## src/rtl/aes_pkg.sv

```systemverilog
`default_nettype none
// ============================================================================
// Module      : aes_pkg
// Description : Shared AES types, key-length lookups, Rcon and S-box tables.
// Revision    : 1.0 - initial release
// ============================================================================
package aes_pkg;

    typedef enum logic [1:0] {
        KEY_128 = 2'd0,
        KEY_192 = 2'd1,
        KEY_256 = 2'd2,
        KEY_BAD = 2'd3
    } key_len_e;

    function automatic logic [3:0] nk_of(input key_len_e len);
        case (len)
            KEY_192: return 4'd6;
            KEY_256: return 4'd8;
            default: return 4'd4;
        endcase
    endfunction

    function automatic logic [3:0] nr_of(input key_len_e len);
        case (len)
            KEY_192: return 4'd12;
            KEY_256: return 4'd14;
            default: return 4'd10;
        endcase
    endfunction

    localparam logic [7:0] RCON [0:10] = '{
        8'h00, 8'h01, 8'h02, 8'h04, 8'h08, 8'h10, 8'h20, 8'h40, 8'h80, 8'h1b, 8'h36
    };

    function automatic logic [7:0] rcon_of(input logic [3:0] idx);
        return (idx <= 4'd10) ? RCON[idx] : 8'h00;
    endfunction

    localparam logic [7:0] SBOX [0:255] = '{
        8'h63, 8'h7c, 8'h77, 8'h7b, 8'hf2, 8'h6b, 8'h6f, 8'hc5, 8'h30, 8'h01, 8'h67, 8'h2b, 8'hfe, 8'hd7, 8'hab, 8'h76,
        8'hca, 8'h82, 8'hc9, 8'h7d, 8'hfa, 8'h59, 8'h47, 8'hf0, 8'had, 8'hd4, 8'ha2, 8'haf, 8'h9c, 8'ha4, 8'h72, 8'hc0,
        8'hb7, 8'hfd, 8'h93, 8'h26, 8'h36, 8'h3f, 8'hf7, 8'hcc, 8'h34, 8'ha5, 8'he5, 8'hf1, 8'h71, 8'hd8, 8'h31, 8'h15,
        8'h04, 8'hc7, 8'h23, 8'hc3, 8'h18, 8'h96, 8'h05, 8'h9a, 8'h07, 8'h12, 8'h80, 8'he2, 8'heb, 8'h27, 8'hb2, 8'h75,
        8'h09, 8'h83, 8'h2c, 8'h1a, 8'h1b, 8'h6e, 8'h5a, 8'ha0, 8'h52, 8'h3b, 8'hd6, 8'hb3, 8'h29, 8'he3, 8'h2f, 8'h84,
        8'h53, 8'hd1, 8'h00, 8'hed, 8'h20, 8'hfc, 8'hb1, 8'h5b, 8'h6a, 8'hcb, 8'hbe, 8'h39, 8'h4a, 8'h4c, 8'h58, 8'hcf,
        8'hd0, 8'hef, 8'haa, 8'hfb, 8'h43, 8'h4d, 8'h33, 8'h85, 8'h45, 8'hf9, 8'h02, 8'h7f, 8'h50, 8'h3c, 8'h9f, 8'ha8,
        8'h51, 8'ha3, 8'h40, 8'h8f, 8'h92, 8'h9d, 8'h38, 8'hf5, 8'hbc, 8'hb6, 8'hda, 8'h21, 8'h10, 8'hff, 8'hf3, 8'hd2,
        8'hcd, 8'h0c, 8'h13, 8'hec, 8'h5f, 8'h97, 8'h44, 8'h17, 8'hc4, 8'ha7, 8'h7e, 8'h3d, 8'h64, 8'h5d, 8'h19, 8'h73,
        8'h60, 8'h81, 8'h4f, 8'hdc, 8'h22, 8'h2a, 8'h90, 8'h88, 8'h46, 8'hee, 8'hb8, 8'h14, 8'hde, 8'h5e, 8'h0b, 8'hdb,
        8'he0, 8'h32, 8'h3a, 8'h0a, 8'h49, 8'h06, 8'h24, 8'h5c, 8'hc2, 8'hd3, 8'hac, 8'h62, 8'h91, 8'h95, 8'he4, 8'h79,
        8'he7, 8'hc8, 8'h37, 8'h6d, 8'h8d, 8'hd5, 8'h4e, 8'ha9, 8'h6c, 8'h56, 8'hf4, 8'hea, 8'h65, 8'h7a, 8'hae, 8'h08,
        8'hba, 8'h78, 8'h25, 8'h2e, 8'h1c, 8'ha6, 8'hb4, 8'hc6, 8'he8, 8'hdd, 8'h74, 8'h1f, 8'h4b, 8'hbd, 8'h8b, 8'h8a,
        8'h70, 8'h3e, 8'hb5, 8'h66, 8'h48, 8'h03, 8'hf6, 8'h0e, 8'h61, 8'h35, 8'h57, 8'hb9, 8'h86, 8'hc1, 8'h1d, 8'h9e,
        8'he1, 8'hf8, 8'h98, 8'h11, 8'h69, 8'hd9, 8'h8e, 8'h94, 8'h9b, 8'h1e, 8'h87, 8'he9, 8'hce, 8'h55, 8'h28, 8'hdf,
        8'h8c, 8'ha1, 8'h89, 8'h0d, 8'hbf, 8'he6, 8'h42, 8'h68, 8'h41, 8'h99, 8'h2d, 8'h0f, 8'hb0, 8'h54, 8'hbb, 8'h16
    };

    function automatic logic [7:0] sbox_of(input logic [7:0] b);
        return SBOX[b];
    endfunction

endpackage : aes_pkg
`default_nettype wire

```

## src/rtl/aes_subword.sv

```systemverilog
`default_nettype none
// ============================================================================
// Module      : aes_subword
// Description : AES SubWord - four parallel S-box lookups on one 32-bit word.
// Revision    : 1.0 - initial release
// ============================================================================
module aes_subword
    import aes_pkg::*;
(
    input  logic [31:0] i_word,
    output logic [31:0] o_word
);

    for (genvar b = 0; b < 4; b++) begin : g_byte
        assign o_word[8*b +: 8] = sbox_of(i_word[8*b +: 8]);
    end

endmodule : aes_subword
`default_nettype wire

```

## src/rtl/key_schedule_seq.sv

```systemverilog
`default_nettype none
// ============================================================================
// Module      : key_schedule_seq
// Description : Sequential AES key expansion, one word per cycle, round keys
//               handed out over a valid/ready interface.
//               Define KEY_SCHED_AES256_EN to enable AES-256 key support.
// Revision    : 1.0 - initial release
// ============================================================================
module key_schedule_seq
    import aes_pkg::*;
#(
    parameter int regSize = 32,
    parameter int vecSize = 4,
    parameter int MAX_NK  = 8
) (
    input  logic                            clk,
    input  logic                            rst_n,
    input  logic                            start,
    input  logic [1:0]                      key_len,
    input  logic [MAX_NK-1:0][regSize-1:0]  key_in,
    output logic [vecSize-1:0][regSize-1:0] round_key,
    output logic                            rk_valid,
    input  logic                            rk_ready,
    output logic [3:0]                      rk_index,
    output logic                            rk_last,
    output logic                            busy,
    output logic                            err
);

`ifdef KEY_SCHED_AES256_EN
    localparam int c_WIN_DEPTH = MAX_NK;
`else
    localparam int c_WIN_DEPTH = (MAX_NK < 6) ? MAX_NK : 6;
`endif

    typedef enum logic [1:0] {
        ST_IDLE    = 2'd0,
        ST_LOAD    = 2'd1,
        ST_EXPAND  = 2'd2,
        ST_PRESENT = 2'd3
    } state_e;

    state_e             r_state;
    key_len_e           r_len;
    logic [regSize-1:0] r_win [c_WIN_DEPTH];
    logic [2:0]         r_phase;
    logic [3:0]         r_div;
    logic [1:0]         r_wcnt;

    logic               w_len_legal;
    logic [3:0]         w_nk;
    logic [3:0]         w_nr;
    logic [2:0]         w_last_idx;
    logic [regSize-1:0] w_prev;
    logic [regSize-1:0] w_rot;
    logic [regSize-1:0] w_sub_in;
    logic [regSize-1:0] w_sub_out;
    logic [regSize-1:0] w_t;
    logic [regSize-1:0] w_word;
    logic [regSize-1:0] w_shift [c_WIN_DEPTH];

`ifdef KEY_SCHED_AES256_EN
    assign w_len_legal = (key_len != 2'd3);
`else
    assign w_len_legal = (key_len < 2'd2);
`endif

    if (MAX_NK > c_WIN_DEPTH) begin : g_unused_key
        logic [(MAX_NK-c_WIN_DEPTH)*regSize-1:0] w_unused_key;
        assign w_unused_key = key_in[MAX_NK-1:c_WIN_DEPTH];
    end

    // The window is a shift register: r_win[0] is w[i-Nk], r_win[Nk-1] is w[i-1].
    assign w_nk       = nk_of(r_len);
    assign w_nr       = nr_of(r_len);
    assign w_last_idx = 3'(w_nk - 4'd1);
    assign w_prev     = r_win[w_last_idx];
    assign w_rot      = {w_prev[regSize-9:0], w_prev[regSize-1:regSize-8]};

    aes_subword u_subword (
        .i_word (w_sub_in),
        .o_word (w_sub_out)
    );

    always_comb begin
        w_sub_in = (r_phase == 3'd0) ? w_rot : w_prev;
        w_t      = w_prev;
        if (r_phase == 3'd0) begin
            w_t = w_sub_out ^ {rcon_of(r_div), {(regSize-8){1'b0}}};
        end
`ifdef KEY_SCHED_AES256_EN
        else if (w_nk == 4'd8 && r_phase == 3'd4) begin
            w_t = w_sub_out;
        end
`endif
        // During the first Nk words the key simply rotates through the window.
        w_word = (r_div == 4'd0) ? r_win[0] : (r_win[0] ^ w_t);
        for (int k = 0; k < c_WIN_DEPTH - 1; k++) begin
            w_shift[k] = r_win[k+1];
        end
        w_shift[c_WIN_DEPTH-1] = w_word;
        w_shift[w_last_idx]    = w_word;
    end

    always_ff @(posedge clk or negedge rst_n) begin
        if (!rst_n) begin
            r_state   <= ST_IDLE;
            r_len     <= KEY_128;
            r_phase   <= '0;
            r_div     <= '0;
            r_wcnt    <= '0;
            round_key <= '0;
            rk_valid  <= 1'b0;
            rk_index  <= '0;
            rk_last   <= 1'b0;
            busy      <= 1'b0;
            err       <= 1'b0;
            for (int k = 0; k < c_WIN_DEPTH; k++) begin
                r_win[k] <= '0;
            end
        end else begin
            err <= 1'b0;
            case (r_state)
                ST_IDLE: begin
                    if (start) begin
                        if (w_len_legal) begin
                            r_len <= key_len_e'(key_len);
                            for (int k = 0; k < c_WIN_DEPTH; k++) begin
                                r_win[k] <= key_in[k];
                            end
                            busy    <= 1'b1;
                            r_state <= ST_LOAD;
                        end else begin
                            err <= 1'b1;
                        end
                    end
                end
                ST_LOAD: begin
                    r_phase  <= '0;
                    r_div    <= '0;
                    r_wcnt   <= '0;
                    rk_index <= '0;
                    rk_last  <= 1'b0;
                    r_state  <= ST_EXPAND;
                end
                ST_EXPAND: begin
                    round_key[r_wcnt] <= w_word;
                    r_win             <= w_shift;
                    r_wcnt            <= r_wcnt + 2'd1;
                    if (r_phase == w_last_idx) begin
                        r_phase <= '0;
                        r_div   <= r_div + 4'd1;
                    end else begin
                        r_phase <= r_phase + 3'd1;
                    end
                    if (r_wcnt == 2'd3) begin
                        rk_valid <= 1'b1;
                        rk_last  <= (rk_index == w_nr);
                        r_state  <= ST_PRESENT;
                    end
                end
                ST_PRESENT: begin
                    if (rk_ready) begin
                        rk_valid <= 1'b0;
                        if (rk_last) begin
                            busy    <= 1'b0;
                            r_state <= ST_IDLE;
                        end else begin
                            rk_index <= rk_index + 4'd1;
                            r_state  <= ST_EXPAND;
                        end
                    end
                end
                default: r_state <= ST_IDLE;
            endcase
        end
    end

endmodule : key_schedule_seq
`default_nettype wire

```

## config.mk

```make
export PLATFORM = ihp-sg13g2
export DESIGN_NAME = key_schedule_seq
export DESIGN_NICKNAME = d
export VERILOG_FILES = /design/src/rtl/aes_pkg.sv /design/src/rtl/aes_subword.sv /design/src/rtl/key_schedule_seq.sv
export SDC_FILE = /design/constraint.sdc
export NUM_CORES = 2
export LEC_CHECK = 0
export BUFFER_PORTS_ARGS = -buffer_cell sg13g2_buf_2
export CAP_MARGIN = 0
export CORE_ASPECT_RATIO = 0.7
export CORE_MARGIN = 20
export CORE_UTILIZATION = 25
export DETAILED_ROUTE_END_ITERATION = 16
export GPL_ROUTABILITY_DRIVEN = 0
export PLACE_DENSITY = 0.51
export SYNTH_ARGS = -nofsm -noshare
export SYNTH_HDL_FRONTEND = slang
export SYNTH_HIERARCHICAL = 1
export SYNTH_SLANG_ARGS = --single-unit
```

## constraint.sdc

```tcl
create_clock -name clk -period 7.4 [get_ports clk]
set_input_delay 0.74 -clock clk [delete_from_list [all_inputs] [get_ports clk]]
set_output_delay 0.74 -clock clk [all_outputs]
set_load 0.05 [all_outputs]
```

==> metrics.txt <==
# TYPE chip_impl_metric gauge
chip_impl_info{name="timing.setup.critical_path_class",value="flip-flop to flip-flop"} 1
chip_impl_info{name="rr_endpoint",value="round_key[24]"} 1
chip_impl_metric{name="final-setup-viol-count",unit=""} 0
chip_impl_metric{name="setup.reg_to_reg.worst_slack",unit="ps"} 2410
chip_impl_info{name="hold-path-endpoint",value="round_key[109]"} 1
chip_impl_metric{name="wl_per_cell",unit="um"} 43.3
chip_impl_info{name="final_cell_mix",value="643 x buf_1, 638 x o21ai_1, 444 x nand2_1, 341 x dfrbpq_1, 333 x buf_2"} 1
chip_impl_metric{name="overflow",unit=""} 0
chip_impl_metric{name="first_pass_grt_wire_length",unit="um"} 292000
chip_impl_metric{name="synth_top_area_share",unit="%"} 27.6
chip_impl_metric{name="number_of_max_fanout_violations_in_the_final_report",unit=""} 0
chip_impl_metric{name="dieHeight",unit="um"} 451
chip_impl_metric{name="gr-usage-metal4",unit="%"} 0.220
chip_impl_metric{name="grt_pass1_vias",unit=""} 36000
chip_impl_metric{name="arr_time_crit_path",unit="ps"} 5140
chip_impl_metric{name="synth_net_count",unit=""} 4605
chip_impl_metric{name="crit_path_max_fanout",unit=""} 8
chip_impl_metric{name="synth.yosys.warnings",unit=""} 4
chip_impl_metric{name="synthesis.area",unit="um^2"} 60400
chip_impl_metric{name="num_io_pins",unit=""} 398
chip_impl_metric{name="quantity_of_i_o_buffers_inserted_on_ports",unit=""} 333
chip_impl_metric{name="hold_buffers",unit=""} 0
chip_impl_metric{name="core.rowCount",unit=""} 108
chip_impl_metric{name="share_of_cells_above_drive_strength_1",unit="%"} 11.4
chip_impl_metric{name="max_clock_freq",unit="MHz"} 200
chip_impl_metric{name="detailedPlace.worstSlack",unit="ps"} 2530
chip_impl_metric{name="detail_route.wirelength",unit="um"} 207000
chip_impl_metric{name="detail_route.iter0.violations",unit=""} 2925
chip_impl_metric{name="drt_pass1_iterations",unit=""} 5
chip_impl_metric{name="clock_tree.buffer_depth",unit=""} 3
chip_impl_metric{name="timing_hold_violations_final",unit=""} 0
chip_impl_info{name="worstHoldPathType",value="flip-flop to flip-flop"} 1
chip_impl_metric{name="max_cap_viol_count",unit=""} 0
chip_impl_metric{name="grt_antenna_before_repair",unit=""} 0
chip_impl_info{name="synth_top_cell_by_area",value="dfrbpq_1"} 1
chip_impl_metric{name="yosysSeqAreaShare",unit="%"} 27.6
chip_impl_metric{name="floorplan.initialDensity",unit="%"} 25.2
chip_impl_info{name="ctsRootBufferMaster",value="buf_16"} 1
chip_impl_metric{name="cts_setup_buffers",unit=""} 0
chip_impl_metric{name="metal3_track_usage_gr",unit="%"} 16.2
chip_impl_metric{name="track_usage",unit="%"} 8.97
chip_impl_metric{name="max_slew_margin",unit="%"} 73.4
chip_impl_metric{name="nWellTaps",unit=""} 0
chip_impl_info{name="outcome",value="complete, no violations"} 1
chip_impl_metric{name="worst_clock_skew",unit="ps"} 14.8
chip_impl_metric{name="ant_nets",unit=""} 0
chip_impl_metric{name="ctsResizeCount",unit=""} 0
chip_impl_info{name="timing.hold.worst.start",value="round_key[109]"} 1
chip_impl_metric{name="postSynthCellCount",unit=""} 4343
chip_impl_metric{name="setup_tns",unit="ps"} 0
chip_impl_metric{name="clkTransAtPathRegs",unit="ps"} 30
chip_impl_metric{name="netlist-cell-type-count",unit=""} 42
chip_impl_metric{name="area_growth",unit="%"} 2.66
chip_impl_metric{name="detailroute.via_count",unit=""} 35800
chip_impl_metric{name="gr-usage-metal2",unit="%"} 19.0
chip_impl_metric{name="diodes",unit=""} 0
chip_impl_metric{name="floorplan.die_area",unit="um^2"} 283000
chip_impl_metric{name="die_x",unit="um"} 628
chip_impl_metric{name="clock_tree.htree_level_count",unit=""} 3
chip_impl_metric{name="ff2ff_path_depth",unit=""} 22
chip_impl_info{name="endpoint_kind",value="flip-flop"} 1
chip_impl_metric{name="clkSinkCount",unit=""} 341
chip_impl_info{name="busiest_layer",value="Metal2"} 1
chip_impl_info{name="layout_commonest_cell",value="buf_1"} 1
chip_impl_metric{name="max_slew.worst_pin.slew",unit="ps"} 667
chip_impl_metric{name="dp.final_hpwl",unit="um"} 170000
chip_impl_info{name="ys_top_cells_by_area",value="dfrbpq_1 28%, o21ai_1 9.6%, mux2_1 9.1%"} 1
chip_impl_info{name="grt_setup_unrepaired",value="false"} 1
chip_impl_info{name="worst_setup_path_start_kind",value="flip-flop"} 1
chip_impl_info{name="cts_tree",value="done"} 1
chip_impl_metric{name="hold-path-cell-count",unit=""} 2
chip_impl_metric{name="drc",unit=""} 0
chip_impl_metric{name="maxSlewViolCount",unit=""} 0
chip_impl_metric{name="finalCritPeriodShare",unit="%"} 67.5
chip_impl_metric{name="core_area",unit="um^2"} 240000
chip_impl_metric{name="clkLatencyLatePin",unit="ps"} 300
chip_impl_metric{name="grt_start_max_net_pins",unit=""} 9
chip_impl_metric{name="timing.final.ws_setup",unit="ps"} 2410
chip_impl_metric{name="route.detailed.vias_per_inst",unit=""} 7.51
chip_impl_metric{name="final_period_minus_worst_setup_slack",unit="ps"} 4990
chip_impl_info{name="critical_path.reg2reg.startpoint",value="r_len[1]"} 1
chip_impl_metric{name="average_footprint_of_a_synthesized_cell",unit="um^2"} 13.9
chip_impl_metric{name="worst_hold_slack",unit="ps"} 280
chip_impl_metric{name="cts_buffers",unit=""} 52
chip_impl_metric{name="fin_nets",unit=""} 5027
chip_impl_metric{name="flop_and_latch_count_out_of_synthesis",unit=""} 341
chip_impl_metric{name="crit_required",unit="ps"} 7540
==> how the worst max path moves through the flow <==
stage | from | to | slack [ps] | cells past startpoint
2_1_floorplan | r_phase[0] | round_key[120] | 4860 | 22
3_3_place_gp | r_len[1] | round_key[88] | 2590 | 22
3_5_place_dp | r_len[1] | round_key[24] | 2530 | 22
4_1_cts | r_len[1] | round_key[24] | 2540 | 22
5_1_grt | r_len[1] | round_key[24] | 2120 | 22
6_report | r_len[1] | round_key[24] | 2410 | 22
==> registers in the layout, summed over array words and instances, names as in the netlist <==
name	cells
r_state	2
r_len	2
r_wcnt	2
r_div	4
rk_last	1
round_key	128
r_phase	3
rk_valid	1
busy	1
err	1
rk_index	4
r_win	192
==> layout make-up <==
cell class / count / area [um^2]
inverters: 61 / 415
flip-flops and latches: 341 / 16700
repair buffers: 976 / 7690
clock buffers: 58 / 2610
multi-input cells: 3333 / 34600
fillers: 16800 / 178000
==> per-stage QoR <==
step / cells / instance area (um^2) / util, %
floorplan: 4343 / 60400 / -
global placement: 4711 / 59400 / 24.8
detailed placement: 4711 / 59400 / 24.8
CTS: 4769 / 62000 / 25.9
global route: 4769 / 62000 / 25.9
finish: 4769 / 62000 / 25.9
==> metal layers <==
layer / wire length (um) / vias to the layer above
Metal1: - / 16700
Metal2: 90800 / 17200
Metal3: 101000 / 1779
Metal4: 10600 / 188
Metal5: 4140 / -
==> cell usage after synthesis, drive strengths merged <==
cell / n
xnor2: 35
dfrbpq: 341
or2: 41
nor3: 70
buf: 608
nand3b: 69
a21oi: 332
and2: 42
nand3: 136
a221oi: 187
and3: 11
a22oi: 230
nor2b: 86
nor4: 50
nand2b: 90
nand2: 467
nor2: 361
nand4: 84
xor2: 6
or4: 13
inv: 61
mux4: 2
or3: 8
o21ai: 638
and4: 7
a21o: 64
mux2: 304
==> critical path: stages (launching register included) <==
cell and delay (ps):
dfrbpq_1 230, buf_1 250, buf_1 260, buf_1 230, mux2_1 170, a22oi_1 120
a21oi_1 310, buf_1 220, buf_1 160, buf_1 210, buf_1 170, buf_1 170
nand2b_1 370, nor2_1 340, nor2_1 120, nand3_1 60, a221oi_1 100, a221oi_1 200
inv_1 70, mux2_1 120, a221oi_1 230, xnor2_1 540, o21ai_1 190
==> kinds of logic (layout without fill, tap and decap cells) <==
| kind of cell | after synthesis | in the layout | synth area share [%] |
|---|---|---|---|
| AOI/OAI and AO/OA | 1451 | 1451 | 24.5 |
| xor gates and xnor gates | 41 | 41 | 0.985 |
| buffers and inverters | 669 | 1095 | 15.1 |
| DFF | 341 | 341 | 27.6 |
| muxes | 306 | 306 | 9.25 |
| and+or+nand+nor | 1535 | 1535 | 22.5 |
Power is left out: the tool's default activity adds up to more than one toggle a clock period on the data nets, which glitch-free logic cannot reach.
